`src/rtl/eif_pkg.sv`:
```
// Shared definitions for the EIF neuron scheduler.
//   sched_state_t   : sweep FSM encoding
//   THR_*_DEF       : default threshold-adaptation constants
//   idx_width()     : neuron-index width for a given neuron count
package eif_pkg;

    typedef enum logic [1:0] {
        S_IDLE,
        S_LOAD,
        S_UPDATE,
        S_DONE
    } sched_state_t;

    localparam int unsigned THR_INIT_DEF = 200;
    localparam int unsigned THR_DEC_DEF  = 10;
    localparam int unsigned THR_INC_DEF  = 1;
    localparam int unsigned THR_MIN_DEF  = 20;
    localparam int unsigned THR_MAX_DEF  = 250;

    function automatic int unsigned idx_width(input int unsigned n);
        return (n < 2) ? 1 : $clog2(n);
    endfunction

endpackage

```
`src/rtl/eif_neuron_scheduler_if.sv`:
```
// Handshake bundle between stimulus front-end, scheduler and spike consumer.
//   start/busy/done               : timestep control
//   cur_valid/cur_ready/cur_data  : input current stream, one word per neuron idx
//   idx                           : neuron currently being served
//   spk_valid/spk_ready/spk_id    : spike-event stream (FIFO head)
// master = environment side, slave = scheduler side.
interface eif_neuron_scheduler_if
    import eif_pkg::*;
#(
    parameter int unsigned N_NEURONS = 8,
    parameter int unsigned W         = 8
);
    localparam int unsigned IW = idx_width(N_NEURONS);

    logic          start;
    logic          busy;
    logic          done;
    logic          cur_valid;
    logic          cur_ready;
    logic [W-1:0]  cur_data;
    logic [IW-1:0] idx;
    logic          spk_valid;
    logic          spk_ready;
    logic [IW-1:0] spk_id;

    modport master (
        output start, cur_valid, cur_data, spk_ready,
        input  busy, done, cur_ready, idx, spk_valid, spk_id
    );

    modport slave (
        input  start, cur_valid, cur_data, spk_ready,
        output busy, done, cur_ready, idx, spk_valid, spk_id
    );

endinterface

```
`src/rtl/eif_neuron_scheduler_fifo.sv`:
```
// spike_event_fifo: synchronous FIFO for spike events.
//   clk, rst (sync, active-high)
//   push/din  : write; accepted when not full, or when full with a pop in the same cycle
//   pop/dout  : read; dout is the head, stable until popped
//   full/empty/count : occupancy
module spike_event_fifo #(
    parameter int unsigned WIDTH = 3,
    parameter int unsigned DEPTH = 4
) (
    input  logic                       clk,
    input  logic                       rst,
    input  logic                       push,
    input  logic                       pop,
    input  logic [WIDTH-1:0]           din,
    output logic [WIDTH-1:0]           dout,
    output logic                       full,
    output logic                       empty,
    output logic [$clog2(DEPTH+1)-1:0] count
);
    localparam int unsigned AW = (DEPTH > 1) ? $clog2(DEPTH) : 1;
    localparam int unsigned CW = $clog2(DEPTH + 1);

    logic [WIDTH-1:0] mem [DEPTH];
    logic [AW-1:0]    wr_ptr;
    logic [AW-1:0]    rd_ptr;
    logic             wr_en;
    logic             rd_en;

    assign full  = (count == CW'(DEPTH));
    assign empty = (count == '0);
    assign rd_en = pop && !empty;
    assign wr_en = push && (!full || rd_en);
    assign dout  = mem[rd_ptr];

    function automatic logic [AW-1:0] ptr_next(input logic [AW-1:0] p);
        return (p == AW'(DEPTH - 1)) ? '0 : p + AW'(1);
    endfunction

    always_ff @(posedge clk) begin
        if (rst) begin
            wr_ptr <= '0;
            rd_ptr <= '0;
            count  <= '0;
        end else begin
            if (wr_en) wr_ptr <= ptr_next(wr_ptr);
            if (rd_en) rd_ptr <= ptr_next(rd_ptr);
            case ({wr_en, rd_en})
                2'b10:   count <= count + CW'(1);
                2'b01:   count <= count - CW'(1);
                default: count <= count;
            endcase
        end
    end

    always_ff @(posedge clk) begin
        if (wr_en) mem[wr_ptr] <= din;
    end

endmodule

```
`src/rtl/eif_neuron_scheduler.sv`:
```
// eif_neuron_scheduler: one adaptive-threshold EIF update datapath shared by
// N_NEURONS virtual neurons. A start pulse sweeps neurons 0..N-1; each neuron
// takes one current word (LOAD) and is updated (UPDATE); spiking neuron ids are
// queued in a FIFO for the downstream consumer.
//   clk  : rising-edge clock
//   rst  : synchronous, active-high reset
//   bus  : eif_neuron_scheduler_if.slave (start/busy/done, current stream,
//          idx, spike-event stream)
module eif_neuron_scheduler
    import eif_pkg::*;
#(
    parameter int unsigned N_NEURONS  = 8,
    parameter int unsigned W          = 8,
    parameter int unsigned THR_INIT   = THR_INIT_DEF,
    parameter int unsigned THR_DEC    = THR_DEC_DEF,
    parameter int unsigned THR_INC    = THR_INC_DEF,
    parameter int unsigned THR_MIN    = THR_MIN_DEF,
    parameter int unsigned THR_MAX    = THR_MAX_DEF,
    parameter int unsigned FIFO_DEPTH = 4
) (
    input logic                   clk,
    input logic                   rst,
    eif_neuron_scheduler_if.slave bus
);
    localparam int unsigned  IW   = idx_width(N_NEURONS);
    localparam int unsigned  CW   = $clog2(FIFO_DEPTH + 1);
    localparam logic [IW-1:0] LAST = IW'(N_NEURONS - 1);

    sched_state_t  state;
    logic [IW-1:0] idx_q;
    logic [W-1:0]  cur_q;
    logic          busy_q;
    logic          done_q;
    logic          cur_ready_q;

    logic [W-1:0]  v_mem   [N_NEURONS];
    logic [W-1:0]  thr_mem [N_NEURONS];

    logic          fifo_push;
    logic          fifo_pop;
    logic          fifo_full;
    logic          fifo_empty;
    logic [IW-1:0] fifo_dout;
    logic [CW-1:0] fifo_count;

    logic [W-1:0]  s_cur;
    logic [W-1:0]  t_cur;
    logic [W:0]    v_sum;
    logic [W:0]    t_sum;
    logic [W-1:0]  v_next;
    logic [W-1:0]  thr_next;
    logic          spike;
    logic          stall;

    assign bus.busy      = busy_q;
    assign bus.done      = done_q;
    assign bus.cur_ready = cur_ready_q;
    assign bus.idx       = idx_q;
    assign bus.spk_valid = !fifo_empty;
    assign bus.spk_id    = fifo_dout;

    assign fifo_pop  = !fifo_empty && bus.spk_ready;
    // A full FIFO only blocks the spike write-back if nothing leaves this cycle.
    assign stall     = (state == S_UPDATE) && spike && fifo_full && !fifo_pop;
    assign fifo_push = (state == S_UPDATE) && spike && !stall;

    // Neuron update: compare against the pre-update state, then either reset
    // and lower the threshold, or integrate (saturating) and raise it.
    always_comb begin
        s_cur    = v_mem[idx_q];
        t_cur    = thr_mem[idx_q];
        spike    = (s_cur >= t_cur);
        v_sum    = {1'b0, s_cur} + {1'b0, cur_q};
        t_sum    = {1'b0, t_cur} + (W+1)'(THR_INC);
        v_next   = '0;
        thr_next = t_cur;
        if (spike) begin
            v_next   = '0;
            thr_next = ({1'b0, t_cur} >= (W+1)'(THR_MIN + THR_DEC)) ? t_cur - W'(THR_DEC)
                                                                   : W'(THR_MIN);
        end else begin
            v_next   = v_sum[W] ? '1 : v_sum[W-1:0];
            thr_next = (t_sum > (W+1)'(THR_MAX)) ? W'(THR_MAX) : t_sum[W-1:0];
        end
    end

    always_ff @(posedge clk) begin
        if (rst) begin
            state       <= S_IDLE;
            idx_q       <= '0;
            cur_q       <= '0;
            busy_q      <= 1'b0;
            done_q      <= 1'b0;
            cur_ready_q <= 1'b0;
            for (int unsigned i = 0; i < N_NEURONS; i++) begin
                v_mem[i]   <= '0;
                thr_mem[i] <= W'(THR_INIT);
            end
        end else begin
            case (state)
                S_IDLE: begin
                    if (bus.start) begin
                        state       <= S_LOAD;
                        idx_q       <= '0;
                        busy_q      <= 1'b1;
                        cur_ready_q <= 1'b1;
                    end
                end
                S_LOAD: begin
                    if (bus.cur_valid && cur_ready_q) begin
                        cur_q       <= bus.cur_data;
                        cur_ready_q <= 1'b0;
                        state       <= S_UPDATE;
                    end
                end
                S_UPDATE: begin
                    if (!stall) begin
                        v_mem[idx_q]   <= v_next;
                        thr_mem[idx_q] <= thr_next;
                        if (idx_q == LAST) begin
                            state  <= S_DONE;
                            done_q <= 1'b1;
                        end else begin
                            idx_q       <= idx_q + IW'(1);
                            cur_ready_q <= 1'b1;
                            state       <= S_LOAD;
                        end
                    end
                end
                S_DONE: begin
                    done_q <= 1'b0;
                    busy_q <= 1'b0;
                    idx_q  <= '0;
                    state  <= S_IDLE;
                end
                default: state <= S_IDLE;
            endcase
        end
    end

    // Occupancy flags and count must describe the same FIFO state.
    always_ff @(posedge clk) begin
        if (!rst) begin
            assert (fifo_full == (fifo_count == CW'(FIFO_DEPTH)));
            assert (fifo_empty == (fifo_count == '0));
        end
    end

    spike_event_fifo #(
        .WIDTH (IW),
        .DEPTH (FIFO_DEPTH)
    ) u_fifo (
        .clk   (clk),
        .rst   (rst),
        .push  (fifo_push),
        .pop   (fifo_pop),
        .din   (idx_q),
        .dout  (fifo_dout),
        .full  (fifo_full),
        .empty (fifo_empty),
        .count (fifo_count)
    );

endmodule

```
`src/flat_wrapper.sv`:
```
// flat-port wrapper written by rule: the top's interface ports become plain ports
module eif_neuron_scheduler_flat import eif_pkg::*;
#(
    parameter int unsigned N_NEURONS  = 8,
    parameter int unsigned W          = 8,
    parameter int unsigned THR_INIT   = THR_INIT_DEF,
    parameter int unsigned THR_DEC    = THR_DEC_DEF,
    parameter int unsigned THR_INC    = THR_INC_DEF,
    parameter int unsigned THR_MIN    = THR_MIN_DEF,
    parameter int unsigned THR_MAX    = THR_MAX_DEF,
    parameter int unsigned FIFO_DEPTH = 4
)
  (clk, rst, bus_start, bus_cur_valid, bus_cur_data, bus_spk_ready, bus_busy, bus_done, bus_cur_ready, bus_idx, bus_spk_valid, bus_spk_id);
  eif_neuron_scheduler_if #(.N_NEURONS(N_NEURONS), .W(W)) bus_i ();
  input logic clk;
  input logic rst;
  input wire logic [$bits(bus_i.start)-1:0] bus_start;
  input wire logic [$bits(bus_i.cur_valid)-1:0] bus_cur_valid;
  input wire logic [$bits(bus_i.cur_data)-1:0] bus_cur_data;
  input wire logic [$bits(bus_i.spk_ready)-1:0] bus_spk_ready;
  output wire logic [$bits(bus_i.busy)-1:0] bus_busy;
  output wire logic [$bits(bus_i.done)-1:0] bus_done;
  output wire logic [$bits(bus_i.cur_ready)-1:0] bus_cur_ready;
  output wire logic [$bits(bus_i.idx)-1:0] bus_idx;
  output wire logic [$bits(bus_i.spk_valid)-1:0] bus_spk_valid;
  output wire logic [$bits(bus_i.spk_id)-1:0] bus_spk_id;
  assign bus_i.start = bus_start;
  assign bus_i.cur_valid = bus_cur_valid;
  assign bus_i.cur_data = bus_cur_data;
  assign bus_i.spk_ready = bus_spk_ready;
  assign bus_busy = bus_i.busy;
  assign bus_done = bus_i.done;
  assign bus_cur_ready = bus_i.cur_ready;
  assign bus_idx = bus_i.idx;
  assign bus_spk_valid = bus_i.spk_valid;
  assign bus_spk_id = bus_i.spk_id;
  eif_neuron_scheduler #(.N_NEURONS(N_NEURONS), .W(W), .THR_INIT(THR_INIT), .THR_DEC(THR_DEC), .THR_INC(THR_INC), .THR_MIN(THR_MIN), .THR_MAX(THR_MAX), .FIFO_DEPTH(FIFO_DEPTH)) u_core (.clk(clk), .rst(rst), .bus(bus_i));
endmodule
```
`config.mk`:
```
export PLATFORM = ihp-sg13g2
export DESIGN_NAME = eif_neuron_scheduler_flat
export DESIGN_NICKNAME = d
export VERILOG_FILES = /design/src/rtl/eif_pkg.sv /design/src/rtl/eif_neuron_scheduler_if.sv /design/src/rtl/eif_neuron_scheduler_fifo.sv /design/src/rtl/eif_neuron_scheduler.sv /design/src/flat_wrapper.sv
export SDC_FILE = /design/constraint.sdc
export NUM_CORES = 1
export LEC_CHECK = 0
export ABC_AREA = 1
export BUFFER_PORTS_ARGS = -buffer_cell sg13g2_buf_2
export CAP_MARGIN = 20
export CORE_MARGIN = 22
export CORE_UTILIZATION = 45
export CTS_BUF_LIST = sg13g2_buf_16
export CTS_CLUSTER_SIZE = 7
export DETAILED_ROUTE_END_ITERATION = 10
export PLACE_DENSITY = 0.69
export SLEW_MARGIN = 20
export SYNTH_ARGS = -nofsm -noshare
export SYNTH_HDL_FRONTEND = slang
export SYNTH_HIERARCHICAL = 1
export SYNTH_SLANG_ARGS = --single-unit
```
`constraint.sdc`:
```
create_clock -name clk -period 5.8 [get_ports clk]
set_input_delay 0.29 -clock clk [delete_from_list [all_inputs] [get_ports clk]]
set_output_delay 0.29 -clock clk [all_outputs]
set_load 0.005 [all_outputs]
```
==> key figures, run 1 <==
Clock network
  – Clk sinks: 168
  – H-tree levels: 5
  – Resized cells post-CTS: 0
  – Max Buffers Root-to-Sink: 3
  – CTS tree: built
  – # Post-CTS Setup Buffers: 0
  – Clock Latency Late Sink: approximately 290 ps
  – TritonCTS buffer count: between 40 and 50
  – Worst-path clk slew: ~20 ps
  – Clock Tree Root: buf_16
  – Cts hold-fix bufs: 0

Pwr
  – Worst ir drop on vdd: about 5700 uV
  – P_leak: between 1000 and 1500 nW
  – Pwr dens: approximately 180 nW/um^2
  – Tot Pwr: between 3 and 4 mW

Critical path
  – Critical path class: reg -> reg
  – Cells along the critical path: inv_4 -> buf_1 -> buf_1 -> buf_1 -> buf_1 -> a21oi_1 -> o21ai_1 -> a21oi_1 -> a21oi_2 -> nor2_1 -> a21oi_1 -> nand2_1 -> nand2_1 -> nand2_1 -> nand2_1 -> nand2_2 -> nand2_2 -> nand3_1 -> nor3_2 -> nor2_2 -> buf_1 -> buf_1 -> nand2_1 -> nand2_1
  – Worst r2r path cells: 24
  – CP Data Required Time: ~6000 ps
  – CP max FO: 8
  – Reg2reg setup slack: ~2300 ps
  – Worst r2r dst: u_core/thr_mem[2][2]
  – CP startpoint kind: flip-flop
  – Worst path slowest cell: nor3_2
  – Slowest stage delay, CP: ~400 ps
  – Arr. time, crit path: 3650 ps
  – Nature of the critical path endpoint: flip-flop

STA
  – Max-fanout violation count: 1
  – Worst Max-Slew Pin Slew: about 760 ps
  – Worst slew margin: between 60% and 70%
  – Max frequency: about 290 MHz
  – Final Cycle Share: between 60% and 70%
  – Max-slew violation count: 0
  – RSZ-0062 raised after global routing: no
  – Endpoints failing setup: 0
  – Final hold violations: 0
  – Final setup TNS: 0 ps
  – Final setup skew: 12.8 ps
  – Final worst path period need: 3490 ps

Worst hold path
  – Hold Path Origin: rst
  – Hold depth: 2
  – Hold Path Class: in -> reg
  – Hold Path End: u_core/u_fifo/count[0]

Synthesis
  – Top-area cell type share of the netlist area: 48.2%
  – Mapped Cells: 1200
  – Dominant cell type by area after synthesis: dfrbpq_1
  – Ys flop type: dfrbpq_1
  – Warnings from Yosys: 5
  – Yosys reg bits: 168
  – Avg Cell Area, Syn: 14.2 um^2
  – Count leader, synth: nand2_1
  – Sequential area share after synthesis: between 40% and 50%
  – Yosys cell types: 32
  – Synth area leaders: dfrbpq_1 48%, nand2_1 14%, nand3_1 5.6%, o21ai_1 4.6%, a21oi_1 4.4%
  – Most frequent cells after synthesis: 335 x nand2_1, 168 x dfrbpq_1, 116 x inv_1
  – Synthesized area: approximately 17000 um^2

Floorplan
  – Tap cells: 0
  – Core Area: approximately 37000 um^2
  – # IOs: 23
  – Initial Util: 45.6%
  – Die X-Extent: roughly 240 um
  – Die area: about 57000 um^2
  – Height of the die: about 240 um
  – FP Rows: just over 50

Drt
  – Drt pass-1 iters: 4
  – DR WL/cell: roughly 24 um
  – Vias/cell: 5.62
  – Final WL: between 30000 and 40000 um
  – Drt drc: 0
  – Routed Antenna Nets: 0
  – Via count: 8170
  – Routed wl Metal3: between 10000 and 15000 um
  – Metal2 wire length: around 18000 um
  – First DRT Iteration DRCs: roughly 420
  – DR WL Metal4: 1790 um

Final layout
  – Share of layout cells above drive strength 1: 9.01%
  – # diodes: 0
  – Area growth, synth to finish: 19.4%
  – Fin nets: roughly 1500

Place
  – # port buffers: 22
  – Post-DP HPWL: between 20000 and 30000 um
  – Routability congestion estimate: 0.493

GRT
  – Gr ovfl total: 0
  – First-pass GRT wire length: roughly 54000 um
  – Antenna violations before repair: 0
  – Number of global-route vias before repair: 8149
  – Gr usage total: 8.13%
  – Largest net degree at the start of global routing: 17

Outcome
  – Status: finished, violations left
  – Failing checks: fanout limit

Job
  – MaxCap Viol Count: 0
-- state kept, by name, indices dropped and copies added (netlist names), named ones only --
| signal | count |
|---|---|
| u_core/cur_q | 8 |
| u_core/bus.idx | 3 |
| u_core/thr_mem | 64 |
| u_core/u_fifo/rd_ptr | 2 |
| u_core/u_fifo/wr_ptr | 2 |
| u_core/state | 2 |
| u_core/u_fifo/count | 3 |
| u_core/u_fifo/mem | 12 |
| u_core/bus.done | 1 |
| u_core/v_mem | 64 |
| u_core/bus.cur_ready | 1 |
| u_core/bus.busy | 1 |
-- how the worst max path moves through the flow --
stage	slack (ps)	to	cells past startpoint
floorplan	3520	u_core/u_fifo/count[2]	24
global placement	2480	u_core/thr_mem[0][3]	24
detailed placement	2420	u_core/v_mem[6][1]	24
CTS	2360	u_core/thr_mem[2][2]	23
global route	2030	u_core/thr_mem[2][2]	24
finish	2310	u_core/thr_mem[2][2]	24
-- where the power goes --
| part | switching, mW | total [mW] | internal [mW] |
|---|---|---|---|
| Combinational | 0.313 | 0.436 | 0.123 |
| Sequential | 0.0266 | 1.64 | 1.61 |
| Clock | 0.456 | 1.68 | 1.23 |
| Total | 0.795 | 3.76 | 2.96 |
-- worst max-delay path: cells and delay by family, from the launching register on --
family | cells | cell delay, ps
AND/OR/NAND/NOR | 12 | 1500
buffers and inverters | 7 | 1220
AO/OA/AOI/OAI | 5 | 410
flip-flops | 1 | 230
-- through the flow --
| stage | hold WS [ps] | cell area (um^2) | cells | util [%] | setup WS [ps] |
|---|---|---|---|---|---|
| finish | 186 | 20400 | 1454 | 54.5 | 2310 |
| global route | 160 | 20400 | 1454 | 54.5 | 2030 |
| CTS | 169 | 20400 | 1454 | 54.5 | 2360 |
| detailed placement | 280 | 18100 | 1397 | 48.4 | 2420 |
| global placement | 277 | 18100 | 1397 | 48.4 | 2480 |
| floorplan | 263 | 18300 | 1366 | - | 3520 |
-- per-layer routing --
layer	vias up	global-route usage (%)	part of all wire [%]
Metal1	4291	-	-
Metal2	3619	20.7	52
Metal3	255	12.5	43
Metal4	5	0.274	5.2
Metal5	-	0	0.043
-- cells by family after synthesis --
logic type,after synthesis,synth area share (%)
and+or+nand+nor,628,29.9
AOI/OAI and AO/OA,196,10.9
buffers and inverters,186,9.19
DFF,168,48.2
xor gates and xnor gates,19,1.61
other,2,0.0849
muxes,1,0.117
-- cells in the final DEF, fill, tap and decap left out, drive strengths merged --
master,Yosys,layout
mux2,1,1
nor2b,14,14
and3,3,3
tiehi,2,168
a21o,7,7
dfrbpq,168,168
nor2,81,81
buf,65,145
a21oi,92,92
nand4,3,3
nand2,360,360
nand3,105,105
o21ai,87,87
xnor2,15,15
inv,121,129
nand2b,39,39
nor3,20,20
a22oi,10,10
and2,3,3
xor2,4,4
-- layout make-up --
cell class | instances | area, um^2
fill | 2148 | 17100
sequential | 168 | 8230
multi-input combinational | 844 | 7280
clock buffer | 49 | 2220
tie | 168 | 1220
timing repair buffer | 96 | 737
inverter | 121 | 686
clock inverter | 8 | 43.5
No activity file was read; power rests on OpenSTA's default activity.
==> run 2, diff against run 1 <==
- PLACE_DENSITY: 0.69 -> 0.72
- clock period: 5.8 -> 2.85 ns (I/O delays scaled with it)
==> run 2 against run 1 <==
Against the previous run:
- the flow still finishes with violations (fanout limit)
- wire length down 3.0%
- sequential share of layout area down 0.63 points
- die area unchanged
- core utilization up 0.87 points
- clock-buffer cell count unchanged
- flip-flop and latch count unchanged
- highest routed layer is now Metal4
- sequential power up 100%
- total power up 110%
==> key figures, run 2 (synthesis results as in run 1) <==
Clock network
  – H-tree levels: 5 (unchanged)
  – Cts hold-fix bufs: 0 (unchanged)
  – Max Buffers Root-to-Sink: 3 (unchanged)
  – TritonCTS buffer count: 49 (unchanged)
  – CTS tree: built (unchanged)
  – Clock Latency Late Sink: 290 ps (about the same)
  – Clock Tree Root: buf_16 (unchanged)
  – Clk sinks: 168 (unchanged)
  – Worst-path clk slew: 20 ps (about the same)

GRT
  – Largest net degree at the start of global routing: 17 (unchanged)
  – Gr ovfl total: 0 (unchanged)
  – First-pass GRT wire length: 52900 um (was 54000 um)
  – Number of global-route vias before repair: 8158 (was 8149)
  – Gr usage total: 7.83% (was 8.13%)
  – Antenna violations before repair: 0 (unchanged)

Drt
  – Routed Antenna Nets: 0 (unchanged)
  – Drt drc: 0 (unchanged)
  – Via count: 8280 (was 8170)
  – Vias/cell: 5.58 (was 5.62)
  – Final WL: 33700 um (was 34800 um)
  – First DRT Iteration DRCs: 485 (was 423)
  – DR WL/cell: 22.7 um (was 23.9 um)
  – Drt pass-1 iters: 5 (was 4)

Floorplan
  – Initial Util: 45.6% (unchanged)
  – Die area: 57100 um^2 (unchanged)
  – Core Area: 37500 um^2 (unchanged)
  – FP Rows: 51 (unchanged)
  – Tap cells: 0 (unchanged)
  – # IOs: 23 (unchanged)
  – Height of the die: 239 um (unchanged)
  – Die X-Extent: 239 um (unchanged)

Worst hold path
  – Hold Path End: u_core/cur_q[4] (was u_core/u_fifo/count[0])
  – Hold depth: 3 (was 2)
  – Hold Path Class: in -> reg (unchanged)
  – Hold Path Origin: bus_cur_data[4] (was rst)

Pwr
  – Sequential Power Share: 43.1% (was 43.6%)
  – Pwr dens: 372 nW/um^2 (was 184 nW/um^2)
  – Switching Share: 21.3% (was 21.2%)
  – P_leak: 1170 nW (about the same)
  – Worst ir drop on vdd: 5740 uV (was 5650 uV)
  – Comb pwr share: 12.4% (was 11.6%)
  – Clock power frac: 44.5% (was 44.8%)
  – Cell internal pwr: 6.08 mW (was 2.96 mW)
  – Sw power: 1.64 mW (was 795 uW)

Final layout
  – Largest regs: u_core/thr_mem (64), u_core/v_mem (64), u_core/u_fifo/mem (12) (unchanged)
  – Most frequent cells in the layout: 334 x nand2_1, 168 x dfrbpq_1, 168 x tiehi (was 335 x nand2_1, 168 x dfrbpq_1, 168 x tiehi)
  – Area growth, synth to finish: 21.3% (was 19.4%)
  – Share of layout cells above drive strength 1: 10.9% (was 9.01%)
  – FILL cells: 2087 (was 2148)
  – Fin nets: 1490 (was 1461)
  – # diodes: 0 (unchanged)
  – Most common cell after layout, fill and taps aside: nand2_1 (unchanged)

Critical path
  – Worst r2r path cells: 17 (was 24)
  – Arr. time, crit path: 2770 ps (was 3650 ps)
  – Critical path class: reg -> reg (unchanged)
  – CP max FO: 8 (unchanged)
  – CP startpoint kind: flip-flop (unchanged)
  – Reg2reg setup slack: 250 ps (was 2310 ps)
  – Nature of the critical path endpoint: flip-flop (unchanged)
  – CP Data Required Time: 3020 ps (was 5960 ps)
  – Worst r2r dst: u_core/thr_mem[5][1] (was u_core/thr_mem[2][2])

STA
  – Worst Max-Slew Pin Slew: 535 ps (was 761 ps)
  – Final setup margin: 250 ps (was 2310 ps)
  – Final setup skew: 8.47 ps (was 12.8 ps)
  – Max frequency: 385 MHz (was 287 MHz)
  – Final hold violations: 0 (unchanged)
  – Final worst path period need: 2600 ps (was 3490 ps)
  – Worst slew margin: 78.7% (was 69.6%)
  – Max-slew violation count: 0 (unchanged)
  – Max-fanout violation count: 1 (unchanged)
  – Final Cycle Share: 91.2% (was 60.2%)
  – Final setup TNS: 0 ps (unchanged)
  – RSZ-0062 raised after global routing: yes (was no)
  – Endpoints failing setup: 0 (unchanged)

Outcome
  – Status: finished, violations left (unchanged)
  – Failing checks: fanout limit (unchanged)

Place
  – Post-DP HPWL: 25200 um (was 26500 um)
  – # port buffers: 22 (unchanged)
  – DP Worst Slack: 58.6 ps (was 2420 ps)
  – Routability congestion estimate: 0.483 (was 0.493)

Job
  – MaxCap Viol Count: 0 (unchanged)
[run 2: changes by cell type in the layout (fill, tap and decap cells not counted), sizes merged]
cell / delta
buf: +29
[run 2: how the worst max path moves through the flow]
stage | from | endpoint | slack [ps] | cells past startpoint
after floorplan | flip-flop | u_core/u_fifo/count[2] | 570 | 24
after CTS | flip-flop | u_core/u_fifo/count[2] | 20 | 24
after global placement | flip-flop | u_core/thr_mem[5][2] | 70 | 20
final | flip-flop | u_core/thr_mem[5][1] | 250 | 17
after detailed placement | flip-flop | u_core/thr_mem[6][6] | 60 | 19
after global routing | flip-flop | u_core/u_fifo/count[2] | -30 | 24
[run 2: layout make-up]
class / count / area, um^2 / share of cell area [%]
Timing Repair Buffer: 125 / 1050 / 5.07
Clock buffer: 49 / 2220 / 10.7
Tie cell: 168 / 1220 / 5.88
Multi-Input combinational cell: 844 / 7290 / 35.1
Inverter: 121 / 686 / 3.31
Clock inverter: 8 / 43.5 / 0.210
Sequential cell: 168 / 8230 / 39.7
[run 2: stage by stage]
stage                     hold WS (ps)  utilization [%]  power [mW]  instances  cell area, um^2
final                             61.7             55.3        7.72       1483            20700
after global routing              52.4             55.3        7.96       1483            20700
after CTS                         42.7             55.0        7.68       1476            20600
after detailed placement           278             48.9        4.24       1419            18300
after global placement             275             48.9        4.23       1419            18300
after floorplan                    195                -        3.99       1366            18300
[run 2: layer usage]
metal	routed length, um	share of wire [%]	global-route usage (%)
Metal4	1480	4.4	0.0990
Metal3	14500	43	12.2
Metal2	17700	53	19.8
Metal5	0	0	0
[run 2: critical path, cell delays in order (launching register included)]
cell and delay (ps):
dfrbpq_1 280, buf_1 140, buf_1 170, o21ai_1 110, o21ai_1 100, nand2_1 60
nand2_1 100, inv_1 100, nor2_1 130, nand2_1 120, xnor2_1 130, nor2b_1 90
nand2_1 70, nand2_1 70, nand2_1 150, a22oi_1 430, nand2_1 150, nand2_1 60
[run 2: repair_timing]
action	4_1_cts	5_1_grt
endpoints found under the setup margin	0	138
gates resized for setup	0	11
setup buffers	0	7
hold endpoints to repair	0	0
[run 2: power by group through the flow]
stage	logic (mW)	clock network [mW]	registers (mW)
after CTS	0.905	3.45	3.32
after global routing	1.07	3.57	3.33
final	0.961	3.43	3.32
after detailed placement	0.897	0	3.35
after global placement	0.885	0	3.35
after floorplan	0.669	0	3.32
==> run 3, diff against run 2 <==
- CTS_BUF_LIST: sg13g2_buf_16 -> sg13g2_buf_8
==> run 3 against run 2 <==
Against the previous run:
- the flow still finishes with violations (fanout limit)
- hold slack lost 18 ps
- sequential power is essentially flat
- core utilization shrank 2.8 points
- highest routed layer is now Metal5
- wire length shrank 2.0%
- non-clock buffer count grew 2
- final cell count grew 0.13%
==> key figures, run 3 (synthesis results as in run 1) <==
Clock network
  – CTS tree: built (unchanged)
  – Cts hold-fix bufs: 0 (unchanged)
  – Clk sinks: 168 (unchanged)
  – Worst-path clk slew: 30 ps (was 20 ps)
  – Max Buffers Root-to-Sink: 3 (unchanged)
  – Clock Latency Late Sink: 310 ps (was 290 ps)
  – H-tree levels: 5 (unchanged)
  – Clock Tree Root: buf_8 (was buf_16)
  – TritonCTS buffer count: 49 (unchanged)

Floorplan
  – Initial Util: 45.6% (unchanged)
  – Core Area: 37500 um^2 (unchanged)
  – Die X-Extent: 239 um (unchanged)
  – Height of the die: 239 um (unchanged)
  – FP Rows: 51 (unchanged)
  – # IOs: 23 (unchanged)
  – Tap cells: 0 (unchanged)
  – Die area: 57100 um^2 (unchanged)

Drt
  – Drt pass-1 iters: 4 (was 5)
  – Vias/cell: 5.51 (was 5.58)
  – DR WL Metal4: 1310 um (was 1480 um)
  – Routed wl Metal3: 14500 um (about the same)
  – Via count: 8187 (was 8280)
  – Routed Antenna Nets: 0 (unchanged)
  – First DRT Iteration DRCs: 401 (was 485)
  – Drt drc: 0 (unchanged)
  – Final WL: 33100 um (was 33700 um)
  – DR WL/cell: 22.3 um (was 22.7 um)
  – Metal2 wire length: 17200 um (was 17700 um)

STA
  – Final Cycle Share: 93.2% (was 91.2%)
  – Endpoints failing setup: 0 (unchanged)
  – Fin Hold WS: 43.3 ps (was 61.7 ps)
  – Max frequency: 376 MHz (was 385 MHz)
  – Final worst path period need: 2660 ps (was 2600 ps)
  – Final setup TNS: 0 ps (unchanged)
  – Final setup margin: 193 ps (was 250 ps)
  – Max-slew violation count: 0 (unchanged)
  – Final setup skew: 9.83 ps (was 8.47 ps)
  – Worst Max-Slew Pin Slew: 465 ps (was 535 ps)
  – Final hold violations: 0 (unchanged)
  – Max-fanout violation count: 1 (unchanged)
  – Worst slew margin: 81.5% (was 78.7%)

Pwr
  – P_leak: 1190 nW (was 1170 nW)
  – Tot Pwr: 6.25 mW (was 7.72 mW)
  – Worst ir drop on vdd: 4980 uV (was 5740 uV)
  – Pwr dens: 317 nW/um^2 (was 372 nW/um^2)

Place
  – Routability congestion estimate: 0.483 (unchanged)
  – # port buffers: 22 (unchanged)
  – Post-DP HPWL: 25200 um (unchanged)
  – DP Worst Slack: 58.6 ps (unchanged)

Critical path
  – Critical path class: reg -> reg (unchanged)
  – Crit path buffers/inverters: 7 (was 3)
  – CP Data Required Time: 3030 ps (was 3020 ps)
  – Worst path slowest cell: buf_1 (was a22oi_1)
  – CP dominant cell by count: nand2_1 (unchanged)
  – Arr. time, crit path: 2830 ps (was 2770 ps)
  – Worst path top cell family by delay: simple AND/OR/NAND/NOR gates (unchanged)
  – CP max FO: 8 (unchanged)
  – CP startpoint kind: flip-flop (unchanged)
  – Nature of the critical path endpoint: flip-flop (unchanged)
  – Slowest stage delay, CP: 240 ps (was 430 ps)

GRT
  – Largest net degree at the start of global routing: 17 (unchanged)
  – Gr usage total: 7.64% (was 7.83%)
  – Number of global-route vias before repair: 8079 (was 8158)
  – Gr ovfl total: 0 (unchanged)
  – First-pass GRT wire length: 51800 um (was 52900 um)
  – Antenna violations before repair: 0 (unchanged)

Final layout
  – Most common cell after layout, fill and taps aside: nand2_1 (unchanged)
  – # diodes: 0 (unchanged)
  – Fin nets: 1492 (was 1490)
  – Share of layout cells above drive strength 1: 10.8% (was 10.9%)
  – Most frequent cells in the layout: 334 x nand2_1, 168 x tiehi, 167 x dfrbpq_1 (was 334 x nand2_1, 168 x dfrbpq_1, 168 x tiehi)
  – Area growth, synth to finish: 15.3% (was 21.3%)
  – Largest regs: u_core/thr_mem (64), u_core/v_mem (64), u_core/u_fifo/mem (12) (unchanged)

Worst hold path
  – Hold Path Class: in -> reg (unchanged)

Job
  – MaxCap Viol Count: 0 (unchanged)

Outcome
  – Status: finished, violations left (unchanged)
  – Failing checks: fanout limit (unchanged)
run 3: cell count changes in the layout (fill, tap and decap cells not counted), sizes merged:
| cell | change |
|---|---|
| buf | +2 |
run 3: where the power goes:
group,internal [mW],switching [mW]
registers,3.27,0.0492
clock network,1.27,0.706
logic,0.305,0.649
run 3: metrics by stage:
step	util [%]	cell area (um^2)	std cells
after detailed placement	48.9	18300	1419
after global placement	48.9	18300	1419
after global routing	52.6	19700	1485
after CTS	52.1	19500	1476
after floorplan	-	18300	1366
final	52.6	19700	1485
run 3: worst paths after layout:
path / slack, ps / start / to / depth (start not counted)
worst max-delay path: 190 / flip-flop / u_core/thr_mem[4][7] / 25
worst min-delay path: 40 / bus_cur_data[4] / u_core/cur_q[4] / 3
worst min register to register: 280 / u_core/thr_mem[2][1] / u_core/thr_mem[2][1] / 2
worst max register to register: 190 / flip-flop / u_core/thr_mem[4][7] / 25
run 3: what timing repair did:
item                                    4_1_cts  5_1_grt
endpoints found under the setup margin        0      135
resized for setup                             0       10
setup buffers                                 0        9
run 3: worst min-delay path, cell delays in order:
cell     delay (ps)
buf_2            60
o21ai_1          80
a21oi_1          30
run 3: layout make-up:
cell class              instances  area, um^2
inverters                     121         686
clock inverters                 8        43.5
fillers                      2211       17800
flip-flops and latches        168        8230
repair buffers                127        1080
multi-input cells             844        7290
clock buffers                  49        1160
tie cells                     168        1220
run 3: routing by layer:
layer	vias to the layer above	GRT usage, %	share of wire, %
Metal4	3	0	4.0
Metal3	204	12.3	44
Metal2	3632	19.0	52
Metal5	-	0	0.091
Metal1	4348	-	-
